File: src/rtl/ssd_scan_ctrl_if.sv
// Load handshake bundle for ssd_scan_ctrl: hex value bank, load strobe and
// pending flag. Optional per-digit decimal points exist only when SSD_DP_EN
// is defined.
interface ssd_scan_ctrl_if #(
    parameter int NUM_DIGITS = 4
);
    logic [4*NUM_DIGITS-1:0] value;
    logic                    load;
    logic                    pending;
`ifdef SSD_DP_EN
    logic [NUM_DIGITS-1:0]   dp;

    modport master (output value, output load, output dp, input pending);
    modport slave  (input value, input load, input dp, output pending);
`else
    modport master (output value, output load, input pending);
    modport slave  (input value, input load, output pending);
`endif
endinterface

File: src/rtl/ssd_scan_ctrl.sv
// ssd_scan_ctrl: multiplexed common-anode seven-segment scanner with a
// double-buffered hex bank, per-digit enable, leading-zero blanking, PWM
// brightness and a frame-synchronous load handshake. All pins active-low.
// Optional feature macro: SSD_DP_EN (adds staged per-digit decimal points).
module ssd_scan_ctrl #(
    parameter int NUM_DIGITS = 4,
    parameter int DIV_COUNT  = 1250,
    parameter int BRIGHT_W   = 3
) (
    input  logic                  x1,
    input  logic                  reset,
    ssd_scan_ctrl_if.slave        bus,
    input  logic [NUM_DIGITS-1:0] digit_en,
    input  logic                  lz_blank,
    input  logic [BRIGHT_W-1:0]   brightness,
    output logic                  frame_start,
    output logic [NUM_DIGITS-1:0] anodes,
    output logic [7:0]            SSD
);

    localparam int DIV_W = (DIV_COUNT > 1) ? $clog2(DIV_COUNT) : 1;
    localparam int IDX_W = (NUM_DIGITS > 1) ? $clog2(NUM_DIGITS) : 1;

    logic [DIV_W-1:0]        r_div;
    logic [IDX_W-1:0]        r_idx;
    logic [BRIGHT_W-1:0]     r_pwm;
    logic [4*NUM_DIGITS-1:0] r_stage;
    logic [4*NUM_DIGITS-1:0] r_disp;
    logic                    r_pending;
    logic                    r_frame_start;
    logic [NUM_DIGITS-1:0]   r_anodes;
    logic [7:0]              r_ssd;

    logic                    w_tick;
    logic                    w_frame_tick;
    logic [IDX_W-1:0]        w_idx_next;
    logic [BRIGHT_W-1:0]     w_pwm_next;
    logic                    w_pwm_on;
    logic [4*NUM_DIGITS-1:0] w_disp_next;
    logic [NUM_DIGITS-1:0]   w_lit;
    logic [3:0]              w_sel_nib;
    logic [7:0]              w_seg;
    logic                    w_dp_bit;
    logic [NUM_DIGITS-1:0]   w_onehot;

    function automatic logic [7:0] f_decode(input logic [3:0] nib);
        logic [7:0] code;
        case (nib)
            4'h0: code = 8'hC0;
            4'h1: code = 8'hF9;
            4'h2: code = 8'hA4;
            4'h3: code = 8'hB0;
            4'h4: code = 8'h99;
            4'h5: code = 8'h92;
            4'h6: code = 8'h82;
            4'h7: code = 8'hF8;
            4'h8: code = 8'h80;
            4'h9: code = 8'h90;
            4'hA: code = 8'h88;
            4'hB: code = 8'h83;
            4'hC: code = 8'hC6;
            4'hD: code = 8'hA1;
            4'hE: code = 8'h86;
            default: code = 8'h8E;
        endcase
        return code;
    endfunction

    // Outputs are registered from next-state values so anodes/SSD move on
    // the same edge as the digit index, one cycle after the tick.
    assign w_tick       = (r_div == DIV_W'(DIV_COUNT - 1));
    assign w_frame_tick = w_tick && (r_idx == IDX_W'(NUM_DIGITS - 1));
    assign w_idx_next   = !w_tick ? r_idx :
                          (w_frame_tick ? '0 : r_idx + IDX_W'(1));
    assign w_pwm_next   = r_pwm + BRIGHT_W'(1);
    assign w_pwm_on     = (&brightness) || (w_pwm_next < brightness);
    // A load coincident with the frame boundary bypasses staging.
    assign w_disp_next  = !w_frame_tick ? r_disp :
                          (bus.load ? bus.value : r_stage);
    assign w_sel_nib    = w_disp_next[4*w_idx_next +: 4];
    assign w_seg        = f_decode(w_sel_nib);
    assign w_onehot     = {{(NUM_DIGITS-1){1'b0}}, 1'b1} << w_idx_next;

`ifdef SSD_DP_EN
    logic [NUM_DIGITS-1:0] r_dp_stage;
    logic [NUM_DIGITS-1:0] r_dp_disp;
    logic [NUM_DIGITS-1:0] w_dp_disp_next;

    assign w_dp_disp_next = !w_frame_tick ? r_dp_disp :
                            (bus.load ? bus.dp : r_dp_stage);
    assign w_dp_bit       = ~w_dp_disp_next[w_idx_next];

    // Decimal-point staging and display banks follow the value handshake.
    always_ff @(posedge x1) begin
        if (reset) begin
            r_dp_stage <= '0;
            r_dp_disp  <= '0;
        end else begin
            if (bus.load) r_dp_stage <= bus.dp;
            r_dp_disp <= w_dp_disp_next;
        end
    end
`else
    assign w_dp_bit = 1'b1;
`endif

    // Lit mask: enable plus leading-zero suppression scanned from the top digit.
    always_comb begin
        logic       v_higher_dark;
        logic [3:0] v_nib;
        int unsigned k;
        v_higher_dark = 1'b1;
        v_nib         = '0;
        k             = 0;
        w_lit         = '0;
        for (int unsigned j = 0; j < NUM_DIGITS; j++) begin
            k        = NUM_DIGITS - 1 - j;
            v_nib    = w_disp_next[4*k +: 4];
            w_lit[k] = digit_en[k] &&
                       !(lz_blank && (k != 0) && (v_nib == 4'h0) && v_higher_dark);
            v_higher_dark = v_higher_dark && ((v_nib == 4'h0) || !digit_en[k]);
        end
    end

    // Divider, scan index, PWM counter, banks, handshake and pin registers.
    always_ff @(posedge x1) begin
        if (reset) begin
            r_div         <= '0;
            r_idx         <= '0;
            r_pwm         <= '0;
            r_stage       <= '0;
            r_disp        <= '0;
            r_pending     <= 1'b0;
            r_frame_start <= 1'b0;
            r_anodes      <= '1;
            r_ssd         <= 8'hFF;
        end else begin
            r_div         <= w_tick ? '0 : r_div + DIV_W'(1);
            r_idx         <= w_idx_next;
            r_pwm         <= w_pwm_next;
            r_disp        <= w_disp_next;
            r_frame_start <= w_frame_tick;
            if (bus.load) r_stage <= bus.value;
            if (w_frame_tick)  r_pending <= 1'b0;
            else if (bus.load) r_pending <= 1'b1;
            if (w_lit[w_idx_next]) begin
                r_ssd    <= {w_dp_bit, w_seg[6:0]};
                r_anodes <= w_pwm_on ? ~w_onehot : '1;
            end else begin
                r_ssd    <= 8'hFF;
                r_anodes <= '1;
            end
        end
    end

    assign bus.pending = r_pending;
    assign frame_start = r_frame_start;
    assign anodes      = r_anodes;
    assign SSD         = r_ssd;

endmodule
File: src/flat_wrapper.sv
// flat-port wrapper written by rule: the top's interface ports become plain ports
module ssd_scan_ctrl_flat 
#(
    parameter int NUM_DIGITS = 4,
    parameter int DIV_COUNT  = 1250,
    parameter int BRIGHT_W   = 3
)
  (x1, reset, digit_en, lz_blank, brightness, frame_start, anodes, SSD, bus_value, bus_load, bus_pending);
  ssd_scan_ctrl_if #(.NUM_DIGITS(NUM_DIGITS)) bus_i ();
  input  logic x1;
  input  logic reset;
  input  logic [NUM_DIGITS-1:0] digit_en;
  input  logic lz_blank;
  input  logic [BRIGHT_W-1:0] brightness;
  output logic frame_start;
  output logic [NUM_DIGITS-1:0] anodes;
  output logic [7:0] SSD;
  input wire logic [$bits(bus_i.value)-1:0] bus_value;
  input wire logic [$bits(bus_i.load)-1:0] bus_load;
  output wire logic [$bits(bus_i.pending)-1:0] bus_pending;
  assign bus_i.value = bus_value;
  assign bus_i.load = bus_load;
  assign bus_pending = bus_i.pending;
  ssd_scan_ctrl #(.NUM_DIGITS(NUM_DIGITS), .DIV_COUNT(DIV_COUNT), .BRIGHT_W(BRIGHT_W)) u_core (.x1(x1), .reset(reset), .bus(bus_i), .digit_en(digit_en), .lz_blank(lz_blank), .brightness(brightness), .frame_start(frame_start), .anodes(anodes), .SSD(SSD));
endmodule
File: config.mk
export PLATFORM = ihp-sg13g2
export DESIGN_NAME = ssd_scan_ctrl_flat
export DESIGN_NICKNAME = d
export VERILOG_FILES = /design/src/rtl/ssd_scan_ctrl_if.sv /design/src/rtl/ssd_scan_ctrl.sv /design/src/flat_wrapper.sv
export SDC_FILE = /design/constraint.sdc
export NUM_CORES = 1
export LEC_CHECK = 0
export BUFFER_PORTS_ARGS = -buffer_cell sg13g2_buf_1
export CAP_MARGIN = 20
export CORE_MARGIN = 20
export CORE_UTILIZATION = 60
export CTS_BUF_LIST = sg13g2_buf_2 sg13g2_buf_4 sg13g2_buf_8
export DETAILED_ROUTE_END_ITERATION = 8
export PLACE_DENSITY_LB_ADDON = 0.15
export SYNTH_ARGS = -nofsm -noshare
export SYNTH_HDL_FRONTEND = slang
export SYNTH_SLANG_ARGS = --single-unit
export TNS_END_PERCENT = 20
File: constraint.sdc
create_clock -name x1 -period 1.8 [get_ports x1]
set_input_delay 0.36 -clock x1 [delete_from_list [all_inputs] [get_ports x1]]
set_output_delay 0.36 -clock x1 [all_outputs]
set_load 0.1 [all_outputs]
File: ihp-sg13g2_excerpts/config.mk
# Some lines of ihp-sg13g2/config.mk
# The design's config.mk overrides what is set with ?=.
export DONT_USE_CELLS += \
sg13g2_lgcp_1 \
sg13g2_sighold \
sg13g2_slgcp_1 \
sg13g2_dfrbp_2
export MIN_ROUTING_LAYER    ?= Metal2
export MAX_ROUTING_LAYER    ?= Metal5
File: ihp-sg13g2_excerpts/tech.lef
# Some lines of ihp-sg13g2/lef/sg13g2_tech.lef
LAYER Metal2
  TYPE ROUTING ;
  DIRECTION VERTICAL ;
  PITCH 0.48 ;
  WIDTH 0.20 ;
END Metal2
LAYER Metal3
  TYPE ROUTING ;
  DIRECTION HORIZONTAL ;
  PITCH 0.42 ;
  WIDTH 0.20 ;
END Metal3
LAYER Metal4
  TYPE ROUTING ;
  DIRECTION VERTICAL ;
  PITCH 0.48 ;
  WIDTH 0.20 ;
END Metal4
LAYER Metal5
  TYPE ROUTING ;
  DIRECTION HORIZONTAL ;
  PITCH 0.42 ;
  WIDTH 0.20 ;
END Metal5
# Some lines of ihp-sg13g2/lef/sg13g2_stdcell.lef
SITE CoreSite
  CLASS CORE ;
  SIZE 0.48 BY 3.78 ;
END CoreSite
File: ihp-sg13g2_excerpts/setRC.tcl
# Some lines of ihp-sg13g2/setRC.tcl
# kohm/um and pF/um, for estimates until the routed wires are extracted.
set_layer_rc -layer Metal2 -resistance 2.53519E-03 -capacitance 1.69121E-04
set_layer_rc -layer Metal3 -resistance 1.54329E-03 -capacitance 1.82832E-04
set_layer_rc -layer Metal4 -resistance 6.31424E-04 -capacitance 1.66454E-04
set_layer_rc -layer Metal5 -resistance 6.84051E-04 -capacitance 8.57431E-05
set_wire_rc -signal -resistance 2.07259E-03 -capacitance 1.73072E-04
set_wire_rc -clock -resistance 2.48603E-03 -capacitance 1.44812E-04
File: ihp-sg13g2_excerpts/cells.lib
/* Excerpt of the cell library that the flow read, with its values unchanged. Cells: for some kinds
   of gate, the type with the most total area after synthesis of run 1. Some cells of the worst
   setup path after layout of run 1 are included. Some of that path's arcs have their delay table,
   in full. The other tables are samples, cut to their first index points. Everything else is left
   out. */
/* ihp-sg13g2/lib/sg13g2_stdcell_typ_1p20V_25C.lib */
library (sg13g2_stdcell_typ_1p20V_25C) {
  delay_model : table_lookup;
  capacitive_load_unit (1,pf);
  leakage_power_unit : "1pW";
  time_unit : "1ns";
  voltage_unit : "1V";
  nom_temperature : 25;
  nom_voltage : 1.2;
  operating_conditions (sg13g2_stdcell_typ_1p20V_25C) {
    process : 1;
    temperature : 25;
    voltage : 1.2;
  }
  lu_table_template (TIMING_DELAY_7x7ds1) {
    variable_1 : input_net_transition;
    variable_2 : total_output_net_capacitance;
  }
  power_lut_template (passive_POWER_7x1ds1) {
    variable_1 : input_transition_time;
  }
  cell (sg13g2_a21oi_1) {
    area : 9.072;
    cell_leakage_power : 114.477;
    pin (Y) {
      direction : "output";
      function : "!((A1*A2)+B1)";
    }
    pin (A1) {
      direction : "input";
      capacitance : 0.00301392;
      rise_capacitance : 0.00298592;
      fall_capacitance : 0.00304192;
    }
    pin (A2) {
      direction : "input";
      capacitance : 0.00304949;
      rise_capacitance : 0.00309582;
      fall_capacitance : 0.00300316;
    }
    pin (B1) {
      direction : "input";
      capacitance : 0.00287829;
      rise_capacitance : 0.0029488;
      fall_capacitance : 0.00280779;
    }
  }
  cell (sg13g2_and4_2) {
    area : 16.3296;
    pin (X) {
      direction : "output";
      function : "(A*B*C*D)";
      timing () {
        related_pin : "C";
        timing_sense : positive_unate;
        timing_type : combinational;
        cell_rise (TIMING_DELAY_7x7ds1) {
          index_1 ("0.0186, 0.0966, 0.174, 0.3294, 0.6408, 1.263, 2.5074");
          index_2 ("0.001, 0.0468, 0.078, 0.1296, 0.216, 0.36, 0.6");
          values ( \
            "0.164102, 0.26281, 0.310518, 0.384186, 0.50492, 0.704782, 1.03735", \
            "0.193103, 0.292539, 0.340481, 0.414482, 0.535171, 0.735165, 1.06751", \
            "0.216531, 0.317117, 0.364783, 0.438867, 0.559717, 0.759816, 1.09211", \
            "0.254728, 0.358528, 0.406767, 0.480894, 0.602009, 0.801888, 1.13449", \
            "0.314731, 0.423901, 0.473836, 0.548206, 0.669364, 0.869569, 1.20195", \
            "0.400302, 0.522698, 0.574139, 0.648452, 0.769316, 0.97, 1.30226", \
            "0.518775, 0.662981, 0.719697, 0.79917, 0.922077, 1.12172, 1.45368" \
          );
        }
      }
    }
    pin (A) {
      direction : "input";
      capacitance : 0.00237367;
      rise_capacitance : 0.00236495;
      fall_capacitance : 0.0023824;
    }
    pin (B) {
      direction : "input";
      capacitance : 0.00249258;
      rise_capacitance : 0.00253172;
      fall_capacitance : 0.00245345;
    }
    pin (C) {
      direction : "input";
      capacitance : 0.00249039;
      rise_capacitance : 0.00253879;
      fall_capacitance : 0.00244199;
    }
    pin (D) {
      direction : "input";
      capacitance : 0.0024971;
      rise_capacitance : 0.00255491;
      fall_capacitance : 0.00243929;
    }
  }
  cell (sg13g2_dfrbpq_1) {
    area : 48.9888;
    cell_leakage_power : 510.516;
    pin (Q) {
      direction : "output";
      function : "IQ";
    }
    pin (CLK) {
      direction : "input";
      capacitance : 0.00276968;
      rise_capacitance : 0.00296935;
      fall_capacitance : 0.00253673;
      internal_power () {
        rise_power (passive_POWER_7x1ds1) {
          index_1 ("0.0186, 0.0966, 0.174");
          values ( \
            "0.0110468, 0.0106605, 0.0106869" \
          );
        }
      }
    }
    pin (D) {
      direction : "input";
      capacitance : 0.00141962;
      rise_capacitance : 0.00140953;
      fall_capacitance : 0.00142972;
    }
    pin (RESET_B) {
      direction : "input";
      capacitance : 0.00508666;
      rise_capacitance : 0.00509659;
      fall_capacitance : 0.00507838;
    }
    ff (IQ,IQN) {
      clear : "RESET_B'";
      clocked_on : "CLK";
      next_state : "D";
    }
  }
  cell (sg13g2_mux2_1) {
    area : 18.144;
    cell_leakage_power : 246.339;
    pin (X) {
      direction : "output";
      function : "(!S*A0)+(S*A1)";
    }
    pin (A0) {
      direction : "input";
      capacitance : 0.00278055;
      rise_capacitance : 0.00282301;
      fall_capacitance : 0.00273808;
    }
    pin (A1) {
      direction : "input";
      capacitance : 0.00288461;
      rise_capacitance : 0.0029269;
      fall_capacitance : 0.00284232;
    }
    pin (S) {
      direction : "input";
      capacitance : 0.00505031;
      rise_capacitance : 0.00509659;
      fall_capacitance : 0.00500403;
    }
  }
  cell (sg13g2_nand2_1) {
    area : 7.2576;
    cell_leakage_power : 81.2456;
    pin (Y) {
      direction : "output";
      function : "!(A*B)";
      timing () {
        related_pin : "B";
        timing_sense : negative_unate;
        timing_type : combinational;
        cell_fall (TIMING_DELAY_7x7ds1) {
          index_1 ("0.0186, 0.0966, 0.174, 0.3294, 0.6408, 1.263, 2.5074");
          index_2 ("0.001, 0.0234, 0.039, 0.0648, 0.108, 0.18, 0.3");
          values ( \
            "0.0350609, 0.128175, 0.191859, 0.297118, 0.473446, 0.766725, 1.25585", \
            "0.0596944, 0.16506, 0.229528, 0.335047, 0.5114, 0.805367, 1.2942", \
            "0.0739712, 0.196359, 0.264002, 0.370969, 0.547623, 0.84148, 1.33094", \
            "0.0923331, 0.247586, 0.323694, 0.43819, 0.618674, 0.913244, 1.40263", \
            "0.116725, 0.327295, 0.421046, 0.55329, 0.750662, 1.05624, 1.54838", \
            "0.151386, 0.445147, 0.56843, 0.735453, 0.970356, 1.31214, 1.83084", \
            "0.202186, 0.606791, 0.781096, 1.00635, 1.30755, 1.72415, 2.31785" \
          );
        }
      }
    }
    pin (A) {
      direction : "input";
      capacitance : 0.00288593;
      rise_capacitance : 0.00292764;
      fall_capacitance : 0.00284422;
    }
    pin (B) {
      direction : "input";
      capacitance : 0.00297812;
      rise_capacitance : 0.00309603;
      fall_capacitance : 0.0028602;
    }
  }
  cell (sg13g2_nor2_1) {
    area : 7.2576;
    cell_leakage_power : 82.9235;
    pin (Y) {
      direction : "output";
      function : "!(A+B)";
    }
    pin (A) {
      direction : "input";
      capacitance : 0.00304068;
      rise_capacitance : 0.00301218;
      fall_capacitance : 0.00306918;
    }
    pin (B) {
      direction : "input";
      capacitance : 0.00291906;
      rise_capacitance : 0.00299277;
      fall_capacitance : 0.00284534;
    }
  }
}
# Word level (Yosys, flattened, before mapping)

Memories as Yosys holds them, arrays and structs flattened. A register that Yosys moved wholly into a read port is not among the register bits.
Index checks and enable logic that the tools add are counted.

Register bits: 55
Bits in read-only memories: 112
Input port bits: 27
Word-level logic and storage cells: 54
Memories: 1

Memories:

| memory           | depth | width | read ports | clocked after Yosys merged registers in | wr ports | line                | source |
|---|---|---|---|---|---|---|---|
| (name not given) | 16    | 7     | 1          | 1                                       | 0        | ssd_scan_ctrl.sv:48 | `case (nib)` |

Add/sub/neg operators: 3
Magnitude comparators: 2
Equality and inequality tests: 2
Shift operators: 2
Mux-type cells: 6
Bitwise operators: 3
Reduce and logical (&&, ||, !) cells: 26

Operators with widths:

| kind                                                        | count |
|---|---|
| 2-to-1 mux 16 bit                                           | 2 |
| variable part select 16 x 5 -> 4 bit                        | 1 |
| logical NOT 4 bit                                           | 3 |
| adder 11 x 1 -> 11 bit (second input constant)              | 1 |
| == test 11 bit (second input constant)                      | 1 |
| logical AND 1 bit                                           | 10 |
| OR reduction 2 bit                                          | 3 |
| logical NOT 1 bit                                           | 5 |
| 2-to-1 mux 2 bit                                            | 2 |
| NOT 4 bit                                                   | 1 |
| left shift 1 x 2 -> 4 bit (first input constant)            | 1 |
| adder 3 x 1 -> 3 bit (second input constant)                | 1 |
| logical OR 1 bit                                            | 3 |
| less-than comparator 2 x 3 -> 1 bit (second input constant) | 1 |
| less-than comparator 3 bit                                  | 1 |
| AND reduction 3 bit                                         | 1 |
| OR reduction 3 bit                                          | 1 |
| adder 2 x 1 -> 2 bit (second input constant)                | 1 |
| binary-select mux 1 bit (select 2 bit)                      | 1 |
| == test 2 bit (second input constant)                       | 1 |
| NOT 1 bit                                                   | 2 |
| 2-to-1 mux 1 bit                                            | 1 |

# Depth between registers and ports, before layout

Gate-level depths: netlist of run 1.

Word-level depth: 13
Gate-level depth with buffers: 10
Mapped depth without buffers: 8

# Least setup slack after synthesis of run 1

Ideal clock, no wire load.

Path type: flip-flop to flip-flop
Start point: register u_core.r_div[5]
End point: register u_core.r_ssd[1], in the netlist u_core.SSD[1]
Setup time: 131 ps
Arrival time: 1502 ps
Required time: 1669 ps
Setup slack: 168 ps
Stages on the path, launching flop included: 11
Buffers on the path: 2
Cells stage by stage: dfrbpq_1 -> and2_2 -> nand4_1 -> buf_4 -> nor2_2 -> mux2_1 -> mux4_1 -> buf_8 -> o21ai_1 -> a21o_1 -> nand3_1

Word-level cells in the longest chain between the ends: 13
Elaborated cells between the ends (all ways): 27
Classes of those cells: eq/ne (1); shift (1); mux (5); bitwise (1); reduce/logical (19)

RTL lines:

| what                                   | line                                       | source |
|---|---|---|
| from (decl)                            | ssd_scan_ctrl.sv:24                        | `logic [DIV_W-1:0] r_div;` |
| from (signal assigned)                 | ssd_scan_ctrl.sv:138                       | `r_div <= w_tick ? '0 : r_div + DIV_W'(1);` |
| == test 11 bit *                       | ssd_scan_ctrl.sv:71                        | `assign w_tick = (r_div == DIV_W'(DIV_COUNT - 1));` |
| logical AND 1 bit                      | ssd_scan_ctrl.sv:72                        | `assign w_frame_tick = w_tick && (r_idx == IDX_W'(NUM_DIGITS - 1));` |
| 2-to-1 mux 16 bit                      | ssd_scan_ctrl.sv:78                        | `assign w_disp_next = !w_frame_tick ? r_disp :` |
| logical NOT 4 bit                      | ssd_scan_ctrl.sv:120, ssd_scan_ctrl.sv:121 |  |
| logical OR 1 bit                       | ssd_scan_ctrl.sv:121                       | `v_higher_dark = v_higher_dark && ((v_nib == 4'h0) \|\| !digit_en[k]);` |
| logical AND 1 bit                      | ssd_scan_ctrl.sv:121                       |  |
| logical AND 1 bit                      | ssd_scan_ctrl.sv:120                       | `!(lz_blank && (k != 0) && (v_nib == 4'h0) && v_higher_dark);` |
| logical NOT 1 bit                      | ssd_scan_ctrl.sv:120                       |  |
| logical AND 1 bit                      | ssd_scan_ctrl.sv:119                       | `w_lit[k] = digit_en[k] &&` |
| binary-select mux 1 bit (select 2 bit) | ssd_scan_ctrl.sv:146                       | `if (w_lit[w_idx_next]) begin` |
| 2-to-1 mux 1 bit (not written as such) | ssd_scan_ctrl.sv:146                       |  |
| NOT 1 bit (no line)                    | n/a                                        |  |
| OR reduction 2 bit (no line)           | n/a                                        |  |
| to (decl)                              | ssd_scan_ctrl.sv:32                        | `logic [7:0] r_ssd;` |

Mark *: on every way between the ends. The rest lies on a longest branch, timed or not. The select of a mux whose other input is x is not followed.
A chain may end at the register's enable or synchronous reset.

# Worst setup path in the final report of run 1

Start point: register u_core.r_div[5]
End point: register u_core.r_ssd[2], in the netlist u_core.SSD[2]

Same word-level chain as after synthesis.

# Cells and area after synthesis of run 1, for the excerpt's cell types

Instances and area:

| cell             | count | area (um2) |
|---|---|---|
| dfrbpq_1         | 61    | 2988.3 |
| nor2_1           | 46    | 333.8 |
| mux2_1           | 18    | 326.6 |
| nand2_1          | 40    | 290.3 |
| a21oi_1          | 30    | 272.2 |
| and4_2           | 1     | 16.3 |
| other types (34) | 195   | 2235.1 |
| all cells        | 391   | 6462.6 |

# Slew, load and delay along the final worst setup path of run 1

With extracted wires. A load is pins plus wire; the timer also models wire resistance, so a delay can differ from the table's value at that load.

Path type: flip-flop to flip-flop
Clock arrival at the launching flip-flop: 0.3299 ns

Arcs:

| cell     | timing arc | edges        | wire delay to the input (ns) | input slew (ns) | load capacitance (pF) | arc delay (ns) |
|---|---|---|---|---|---|---|
| dfrbpq_1 | CLK to Q   | rise to rise | 0.0000                       | 0.0314          | 0.0139                | 0.2001 |
| and2_2   | B to X     | rise to rise | 0.0001                       | 0.0650          | 0.0157                | 0.1314 |
| and4_2   | C to X     | rise to rise | 0.0002                       | 0.0491          | 0.0315                | 0.2411 |
| buf_2    | A to X     | rise to rise | 0.0006                       | 0.0979          | 0.0362                | 0.1484 |
| nand4_1  | C to Y     | rise to fall | 0.0007                       | 0.0838          | 0.0117                | 0.1869 |
| a21oi_2  | A2 to Y    | fall to rise | 0.0002                       | 0.1627          | 0.0067                | 0.1110 |
| a21o_1   | B1 to X    | rise to rise | 0.0000                       | 0.0666          | 0.0377                | 0.1804 |
| buf_1    | A to X     | rise to rise | 0.0008                       | 0.1608          | 0.0130                | 0.1361 |
| nor2_1   | B to Y     | rise to fall | 0.0001                       | 0.0641          | 0.0045                | 0.0446 |
| a22oi_1  | B1 to Y    | fall to rise | 0.0000                       | 0.0381          | 0.0064                | 0.0970 |
| nand2_1  | B to Y     | rise to fall | 0.0001                       | 0.0931          | 0.0036                | 0.0706 |

Arrival time: 1.8801 ns
Required time: 2.0102 ns
Setup slack: 0.1301 ns

==> results of run 1 <==
[power by group through the flow]
stage	registers (mW)	logic [mW]	clock network, mW
floorplan	1.91	0.103	0
global placement	1.88	0.183	0
detailed placement	1.88	0.186	0
CTS	1.87	0.187	1.08
global route	1.87	0.208	1.14
finish	1.87	0.188	1.06
[worst max path at each step]
stage,cells after the start,slack (ps),endpoint,start
after global placement,9,90,u_core.SSD[3]$_SDFF_PP1_,bus_load
final,10,130,u_core.SSD[2]$_SDFF_PP1_,u_core.r_div[5]$_SDFF_PP0_
after detailed placement,9,50,u_core.SSD[1]$_SDFF_PP1_,bus_load
after CTS,9,100,u_core.SSD[0]$_SDFF_PP1_,u_core.r_div[5]$_SDFF_PP0_
after global routing,10,0.1,u_core.SSD[1]$_SDFF_PP1_,u_core.r_div[5]$_SDFF_PP0_
after floorplan,10,170,u_core.SSD[1]$_SDFF_PP1_,u_core.r_div[5]$_SDFF_PP0_
[through the flow]
stage          setup WS (ps)  cells  total power, mW  area, um^2  util [%]
2_1_floorplan          167.7    452            2.018        6906         -
3_3_place_gp           93.50    506            2.067        7241     71.40
3_5_place_dp           47.13    506            2.071        7241     71.40
4_1_cts                99.34    526            3.133        7650     75.42
5_1_grt              0.09548    526            3.215        7659     75.51
6_report               130.1    526            3.115        7659     75.51
[Yosys cell counts (4+ instances only)]
| cell type | count |
|---|---|
| mux4_1 | 6 |
| and2_1 | 21 |
| xor2_1 | 5 |
| dfrbpq_1 | 61 |
| nand4_1 | 6 |
| nand2_1 | 40 |
| nor2b_2 | 4 |
| xnor2_1 | 9 |
| mux2_1 | 18 |
| nor2_1 | 46 |
| a21o_1 | 8 |
| nor3_1 | 10 |
| nor4_1 | 8 |
| mux2_2 | 4 |
| a22oi_1 | 7 |
| nand3_1 | 18 |
| buf_1 | 14 |
| nor2b_1 | 7 |
| inv_1 | 12 |
| a21oi_1 | 30 |
| o21ai_1 | 14 |
| nand2b_1 | 6 |
[per-layer routing]
layer / part of all wire (%) / global-route usage (%) / up-vias
Metal4: 3.8 / 0.09158 / 3
Metal1: - / - / 1613
Metal3: 41 / 11.90 / 92
Metal2: 55 / 20.83 / 1304
Metal5: 0.11 / 0 / -
[critical path, delay by kind of cell, from the launching register on]
kind | cells | cell delay (ps)
buf+inv | 2 | 290
simple gates | 5 | 670
flops | 1 | 200
compound gates | 3 | 390
[repair_timing]
item / CTS / global route
resized for setup: 0 / 5
endpoints found under the setup margin: 0 / 4
hold buffers: 0 / 0
[state kept, by name, summed over array words and instances, names as in the netlist]
| signal | count |
|---|---|
| u_core.bus.pending | 1 |
| u_core.r_pwm | 3 |
| u_core.r_stage | 16 |
| u_core.r_idx | 2 |
| u_core.r_disp | 16 |
| u_core.anodes | 4 |
| u_core.SSD | 7 |
| u_core.r_div | 11 |
| u_core.frame_start | 1 |
[placed cells by master (no fill, tap or decap), drive strengths merged, types with 14 or more instances in the layout]
cell type,instances
and2,22
nor2,49
dfrbpq,61
tiehi,62
nand3,18
o21ai,14
a21oi,32
buf,93
mux2,22
inv,17
nand2,43
[layout make-up]
type | instances | area, um^2
inverters | 14 | 83.46
fillers | 459 | 2484
multi-input cells | 293 | 3157
flip-flops and latches | 61 | 2988
clock buffers | 17 | 391.9
repair buffers | 76 | 571.5
tie cells | 62 | 450.0
clock inverters | 3 | 16.33
[kinds of logic after synthesis]
logic type | Yosys count | share of synthesized area, %
xor gates and xnor gates | 14 | 3.144
AOI/OAI and AO/OA | 64 | 10.05
and+or+nand+nor | 187 | 25.80
other | 1 | 0.1123
buffers and inverters | 36 | 4.829
DFF | 61 | 46.24
muxes | 28 | 9.826
==> summary.md, run 1 <==
| Metric | Value |
|---|---|
| Max Cap Violations | 0 |
| H-tree Lvls | 4 |
| Reg-to-Reg Start | u_core.r_div[5]$_SDFF_PP0_ |
| RSZ-0062 raised after global routing | false |
| First-pass GRT wire length | 18.53 mm |
| Share of layout cells above drive strength 1 | 9.316% |
| Hold EP | u_core.r_div[2]$_SDFF_PP0_ |
| Setup crit end kind | flip-flop |
| Final min period | 1670 ps |
| Max IR drop VDD | 4.437 mV |
| Post-CTS Setup Repair Bufs | 0 |
| Routed Antenna Nets | 0 |
| Synth area leaders | dfrbpq_1 46%, nor2_1 5.2%, mux2_1 5.1% |
| Cells after Synth | 391 |
| Clock share of power | 34.0% |
| Worst-Skew Late Latency | 330 ps |
| Ys flop type | dfrbpq_1 |
| TAP cells | 0 |
| Reg2Reg Setup Slack | 130 ps |
| Logic pwr share | 6.1% |
| Metal3 wire len | 4.591 mm |
| DP HPWL | 8.836 mm |
| DIE WIDTH | 143.8 um |
| Die area | 20,670 um^2 |
| Worst EP arrival | 1880 ps |
| Type of origin of the critical path | flip-flop |
| Area leader, netlist | dfrbpq_1 |
| Synth Register Bits | 61 |
| Top-area cell type share of the netlist area | 46.24% |
| Hold path depth | 2 |
| Switch Pwr | 0.5246 mW |
| Metal4 wire length | 427 um |
| Crit path largest cell delay | 240 ps |
| Routed wire length | 11.10 mm |
| Nets | 552 |
| Worst hold path startpoint | reset |
| Max-fanout violation count | 1 |
| Worst Clk Skew | 6.598 ps |
| Initial Util | 63.72% |
| CTS clk-pin slew, worst paths | 30 ps |
| Synth warn | 1 |
| Sw Share | 16.84% |
| DRC | 0 |
| Flop pwr share | 60.0% |
| First-pass detailed-route iteration total | 4 |
| Clock tree from TritonCTS | built |
| Worst reg2reg path depth | 10 |
| Crit-path slowest cell | and4_2 |
| Synth cell types | 40 |
| Leakage | 196.1 nW |
| Fin. max-slew vios | 0 |
| Mapped Area | 6463 um^2 |
| Initial antenna violation count | 0 |
| Setup Crit Path Kind | flip-flop to flip-flop |
| WP data required | 2010 ps |
| Slew @ Worst Pin | 424.5 ps |
| Root buf cell | buf_4 |
| Metal2 WL | 6.066 mm |
| Num rows | 26 |
| Gr ovfl total | 0 |
| Worst R2R End | u_core.SSD[2]$_SDFF_PP1_ |
| Total number of vias | 3,012 |
| CP cell instances | and2_2, and4_2, buf_2, nand4_1, a21oi_2, a21o_1, buf_1, nor2_1, a22oi_1, nand2_1 |
| Port Buf Inserts | 39 |
| Total GRT Usage | 7.938% |
| Vias in the first global route | 3,159 |
| Io pins | 41 |
| Largest net degree at the start of global routing | 17 |
| Int Power | 2.590 mW |
| WL/cell | 21.10 um |
| CORE AREA | 10,140 um^2 |
| Die Ht | 143.8 um |
| Setup TNS | 0 ps |
| Vias per inst | 5.726 |
| CTS Buf Count | 17 |
| Final setup viols | 0 |
| Worst hold path class | input port to flip-flop |
| Sequential cell area fraction in the yosys report | 46.24% |
| Crit Path Max Fanout | 8 |
| Status | complete, but fails checks |
| Final Hold Fails | 0 |
| # diodes | 0 |
| DRT iter0 DRCs | 134 |
| Achievable Freq | 598.8 MHz |
| Routability cong. | 0.5025 |
| Fin crit share | 92.77% |
| Clock Path Buffers | 2 |
| Failing checks | max-fanout violations |
| Final hold slack | 258.4 ps |
| Slew Limit Headroom | 83.07% |
| Clock net sink count | 61 |
| Cell Pwr Density | 406.7 nW/um^2 |
| Syn_area_per_cell | 16.53 um^2 |
| Area Overhead vs Synth | 18.50% |
No activity file was read; power rests on OpenSTA's default activity.
==> inputs of run 2 (changes only) <==
--- a/config.mk
+++ b/config.mk
@@ -11,7 +11,7 @@
 export CORE_UTILIZATION = 60
 export CTS_BUF_LIST = sg13g2_buf_2 sg13g2_buf_4 sg13g2_buf_8
 export DETAILED_ROUTE_END_ITERATION = 8
-export PLACE_DENSITY_LB_ADDON = 0.15
+export PLACE_DENSITY_LB_ADDON = 0.12
 export SYNTH_ARGS = -nofsm -noshare
 export SYNTH_HDL_FRONTEND = slang
 export SYNTH_SLANG_ARGS = --single-unit
==> summary.md, run 2 (same netlist as run 1, synthesis figures left out) <==
| Metric | Value |
|---|---|
| Status | complete, but fails checks |
| Failing checks | max-fanout violations |
| Cell area after placement | 7227 um^2 |
| Die area | 20,670 um^2 |
| Fill count | 481 |
| CTS clk-pin slew, worst paths | 30 ps |
| Crit Path Max Fanout | 8 |
| Initial Util | 63.72% |
| H-tree Lvls | 4 |
| DIE WIDTH | 143.8 um |
| Gr ovfl total | 0 |
| Total number of vias | 3,023 |
| Metal4 GRT Util | 0.3205% |
| Largest net degree at the start of global routing | 17 |
| Max IR drop VDD | 3.770 mV |
| Type of origin of the critical path | flip-flop |
| Setup Crit Path Kind | flip-flop to flip-flop |
| Most frequent cells in the layout | 73 x buf_1, 62 x tiehi, 61 x dfrbpq_1 |
| Worst-Skew Late Latency | 330 ps |
| Share of layout cells above drive strength 1 | 8.885% |
| Hold buffer count at cts | 0 |
| Num rows | 26 |
| Cell Pwr Density | 404.8 nW/um^2 |
| Nets | 555 |
| Clock Path Buffers | 2 |
| WL/cell | 22.13 um |
| Routed wire length | 11.71 mm |
| Total GRT Usage | 8.207% |
| Worst hold path class | input port to flip-flop |
| Max-fanout violation count | 1 |
| Fin. max-slew vios | 0 |
| Vias in the first global route | 3,106 |
| Metal3 wire len | 4.734 mm |
| Clock tree from TritonCTS | built |
| Worst reg2reg path depth | 10 |
| Fin crit share | 95.83% |
| Final hold slack | 250.8 ps |
| Reg-to-Reg Start | u_core.r_div[5]$_SDFF_PP0_ |
| Routed Antenna Nets | 0 |
| Vias per inst | 5.715 |
| Setup crit end kind | flip-flop |
| Metal3 usage | 11.99% |
| Worst hold path startpoint | reset |
| Metal2 Track Usage GR | 21.73% |
| Top flop regs | u_core.r_disp: 16 flops, u_core.r_stage: 16 flops, u_core.r_div: 11 flops |
| Achievable Freq | 579.7 MHz |
| First-pass GRT wire length | 18.76 mm |
| Area Overhead vs Synth | 18.84% |
| RSZ-0062 raised after global routing | false |
| Max Cap Violations | 0 |
| Clock net sink count | 61 |
| Most crowded layer after global routing | Metal2 |
| Worst Clk Skew | 5.469 ps |
| Hold path depth | 2 |
| Hold EP | u_core.r_div[0]$_SDFF_PP0_ |
| Slew @ Worst Pin | 424.4 ps |
| WP data required | 2010 ps |
| First-pass detailed-route iteration total | 4 |
| Setup ws final | 75.03 ps |
| Reg2Reg Setup Slack | 80 ps |
| Footprint of the multi-input gates | 3161 um^2 |
| Root buf cell | buf_4 |
| Port Buf Inserts | 39 |
| Slew Limit Headroom | 83.08% |
| Io pins | 41 |
| Final setup viols | 0 |
| CTS Buf Count | 17 |
| DP HPWL | 9.258 mm |
| CORE AREA | 10,140 um^2 |
| Metal2 WL | 6.552 mm |
| Leakage | 189.9 nW |
| Worst EP arrival | 1930 ps |
| TAP cells | 0 |
| Initial antenna violation count | 0 |
| Final min period | 1725 ps |
| Metal4 wire length | 421 um |
| Die Ht | 143.8 um |
| DRT iter0 DRCs | 123 |
| DRC | 0 |
| Worst R2R End | u_core.SSD[4]$_SDFF_PP1_ |
| Post-place setup slack | 12.15 ps |
| Seq. cell area | 2988 um^2 |
| Final Hold Fails | 0 |
| Setup TNS | 0 ps |
| Commonest non-fill, non-tap cell in the layout | buf_1 |
| # diodes | 0 |
| Routability cong. | 0.5138 |
| Design area | 7680 um^2 |
[run 2: layout make-up]
| class | instances | share of cell area, % |
|---|---|---|
| clock buffer | 17 | 5.103 |
| tie | 62 | 5.859 |
| inverter | 14 | 1.087 |
| sequential | 61 | 38.91 |
| clock inverter | 3 | 0.2126 |
| timing repair buffer | 79 | 7.678 |
| multi-input combinational | 293 | 41.15 |
[run 2: per-stage QoR]
stage	cells	utilization, %	power, mW
finish	529	75.72	3.109
global route	529	75.72	3.200
CTS	525	75.28	3.127
detailed placement	505	71.25	2.074
global placement	505	71.25	2.066
floorplan	452	-	2.018
[run 2: power breakdown]
group,internal (mW),switching (mW)
logic,0.0647,0.129
clock network,0.673,0.375
registers,1.85,0.0155
total,2.59,0.519
[run 2: per-layer routing]
metal,part of all wire (%),vias up
Metal5,0,-
Metal4,3.6,0
Metal3,40,68
Metal2,56,1335
Metal1,-,1620
[run 2: how the worst max path moves through the flow]
stage | startpoint | endpoint | slack [ps] | cells after the start
global route | u_core.r_div[7]$_SDFF_PP0_ | u_core.SSD[5]$_SDFF_PP1_ | 20 | 10
CTS | u_core.r_div[5]$_SDFF_PP0_ | u_core.SSD[4]$_SDFF_PP1_ | 20 | 10
detailed placement | bus_load | u_core.SSD[0]$_SDFF_PP1_ | 10 | 10
global placement | bus_load | u_core.SSD[0]$_SDFF_PP1_ | 60 | 10
floorplan | u_core.r_div[5]$_SDFF_PP0_ | u_core.SSD[1]$_SDFF_PP1_ | 170 | 10
finish | u_core.r_div[5]$_SDFF_PP0_ | u_core.SSD[4]$_SDFF_PP1_ | 80 | 10
[run 2: worst max-delay path, cell delays in order (launching register included)]
cell      delay (ps)
dfrbpq_1         200
and2_2           130
and4_2           230
nand2_2          110
buf_2            160
buf_1            110
mux4_1           210
mux2_2           160
o21ai_1           90
a22oi_1          110
nand2_1           80
[run 2: repair_timing]
action / in CTS / in global routing
gates resized for setup: 0 / 5
setup buffers: 0 / 4
hold endpoints to repair: 0 / 0
setup endpoints to repair: 0 / 11
==> inputs of run 3 (changes only) <==
--- a/config.mk
+++ b/config.mk
@@ -5,12 +5,13 @@
 export SDC_FILE = /design/constraint.sdc
 export NUM_CORES = 1
 export LEC_CHECK = 0
-export BUFFER_PORTS_ARGS = -buffer_cell sg13g2_buf_1
 export CAP_MARGIN = 20
+export CORE_ASPECT_RATIO = 1.5
 export CORE_MARGIN = 20
-export CORE_UTILIZATION = 60
+export CORE_UTILIZATION = 64
 export CTS_BUF_LIST = sg13g2_buf_2 sg13g2_buf_4 sg13g2_buf_8
 export DETAILED_ROUTE_END_ITERATION = 8
+export DONT_BUFFER_PORTS = 1
 export PLACE_DENSITY_LB_ADDON = 0.12
 export SYNTH_ARGS = -nofsm -noshare
 export SYNTH_HDL_FRONTEND = slang
==> summary.md, run 3 (same netlist as run 1, synthesis figures left out) <==
| Metric | Value |
|---|---|
| Io pins | 41 |
| First-pass GRT wire length | 17.45 mm |
| Crit-path slowest cell | and4_2 |
| Nets | 502 |
| Post-CTS sizing | 0 |
| Metal2 WL | 6.197 mm |
| Dpl cells | 456 |
| Setup TNS | 0 ps |
| Crit path largest cell delay | 240 ps |
| Die Ht | 163.1 um |
| DP HPWL | 8.591 mm |
| Gr ovfl total | 0 |
| Setup Crit Path Kind | flip-flop to flip-flop |
| Max Cap Violations | 0 |
| Num rows | 31 |
| Clock tree from TritonCTS | built |
| CORE AREA | 9562 um^2 |
| Max IR drop VDD | 9.320 mV |
| Cell Pwr Density | 420.6 nW/um^2 |
| Vias in the first global route | 2,806 |
| TAP cells | 0 |
| Die area | 19,900 um^2 |
| Area Overhead vs Synth | 12.61% |
| CTS clk-pin slew, worst paths | 30 ps |
| Utilization after layout | 76.11% |
| Slew @ Worst Pin | 441.4 ps |
| Failing checks | max-fanout violations |
| Post-CTS Setup Repair Bufs | 0 |
| Critical path buffer and inverter count | 1 |
| Fin crit share | 94.63% |
| H-tree Lvls | 4 |
| Routed wire length | 10.94 mm |
| Worst hold path class | input port to flip-flop |
| CTS Buf Count | 17 |
| Metal4 wire length | 687 um |
| Reg2Reg Setup Slack | 100 ps |
| Most frequent cells in the layout | 62 x tiehi, 61 x dfrbpq_1, 46 x nor2_1 |
| Crit Path Max Fanout | 8 |
| Largest net degree at the start of global routing | 31 |
| Port Buf Inserts | 0 |
| DRC | 0 |
| Worst Clk Skew | 2.686 ps |
| CP cell instances | and2_2, and4_2, buf_1, a22oi_1, a21o_1, nor3_2, nor2_1, nor2b_2, or4_1 |
| First-pass detailed-route iteration total | 4 |
| Initial Util | 67.59% |
| Root buf cell | buf_4 |
| RSZ-0062 raised after global routing | false |
| Fin. max-slew vios | 0 |
| Share of layout cells above drive strength 1 | 8.824% |
| Max-fanout violation count | 1 |
| Vias per inst | 6.053 |
| Family with the most delay on the worst path | simple AND/OR/NAND/NOR gates |
| Achievable Freq | 587.1 MHz |
| Final setup viols | 0 |
| Finished Layout Cells | 476 |
| Metal3 wire len | 4.054 mm |
| Final Hold Fails | 0 |
| Routability cong. | 0.5113 |
| Status | complete, but fails checks |
| Total number of vias | 2,881 |
| Fill count | 391 |
| Initial antenna violation count | 0 |
| Top flop regs | u_core.r_disp: 16 flops, u_core.r_stage: 16 flops, u_core.r_div: 11 flops |
| Slew Limit Headroom | 82.40% |
| Commonest non-fill, non-tap cell in the layout | tiehi |
| # diodes | 0 |
| Worst EP arrival | 1910 ps |
| WL/cell | 22.98 um |
| Clock Path Buffers | 2 |
| Routed Antenna Nets | 0 |
| Clock net sink count | 61 |
| WP data required | 2010 ps |
| DRT iter0 DRCs | 174 |
| Leakage | 187.5 nW |
| Type of origin of the critical path | flip-flop |
| Hold buffer count at cts | 0 |
| DIE WIDTH | 122.1 um |
| Worst-Skew Late Latency | 330 ps |
| Final min period | 1703 ps |
| Total GRT Usage | 7.994% |
| Setup crit end kind | flip-flop |
==> run 3: worst paths after layout <==
path | endpoint | startpoint | depth (start not counted)
min reg2reg | u_core.r_disp[0]$_SDFF_PP0_ | u_core.r_disp[0]$_SDFF_PP0_ | 2
max reg2reg | u_core.SSD[0]$_SDFF_PP1_ | u_core.r_div[5]$_SDFF_PP0_ | 9
min | u_core.r_div[0]$_SDFF_PP0_ | reset | 1
max | u_core.SSD[0]$_SDFF_PP1_ | u_core.r_div[5]$_SDFF_PP0_ | 9
==> run 3: worst reg2reg max path, delay by kind of cell, from the launching register on <==
| kind | cells | stage delay (ps) |
|---|---|---|
| compound gates | 2 | 250 |
| flops | 1 | 200 |
| simple gates | 6 | 950 |
| buf+inv | 1 | 190 |
==> run 3: through the flow <==
stage | cell area [um^2] | hold slack (ps) | setup WS [ps] | power [mW]
3_5_place_dp | 6869 | 289.0 | 128.3 | 2.032
4_1_cts | 7278 | 80.48 | 119.4 | 3.083
3_3_place_gp | 6869 | 282.1 | 157.1 | 2.029
5_1_grt | 7278 | 68.75 | 0.6446 | 3.162
6_report | 7278 | 83.55 | 96.71 | 3.061
2_1_floorplan | 6906 | 273.3 | 167.7 | 2.018
==> run 3: cell type report <==
cell class                 instances  area (um^2)  area share [%]
clock buffer                      17        391.9           5.385
clock inverter                     3        16.33          0.2244
inverter                          14        83.46           1.147
multi-input combinational        293         3155           43.36
sequential                        61         2988           41.06
tie                               62        450.0           6.183
timing repair buffer              26        192.3           2.643
==> run 3: power breakdown <==
part	internal [mW]	total, mW	switching [mW]
Combinational	0.0499	0.116	0.0662
Clock	0.672	1.04	0.369
Sequential	1.85	1.90	0.0504
Total	2.57	3.06	0.486
==> run 3: per-layer routing <==
layer | GRT usage (%) | part of all wire, % | vias up
Metal3 | 10.47 | 37 | 102
Metal5 | 0 | 0 | -
Metal4 | 0.7257 | 6.3 | 0
Metal1 | - | - | 1512
Metal2 | 22.07 | 57 | 1267
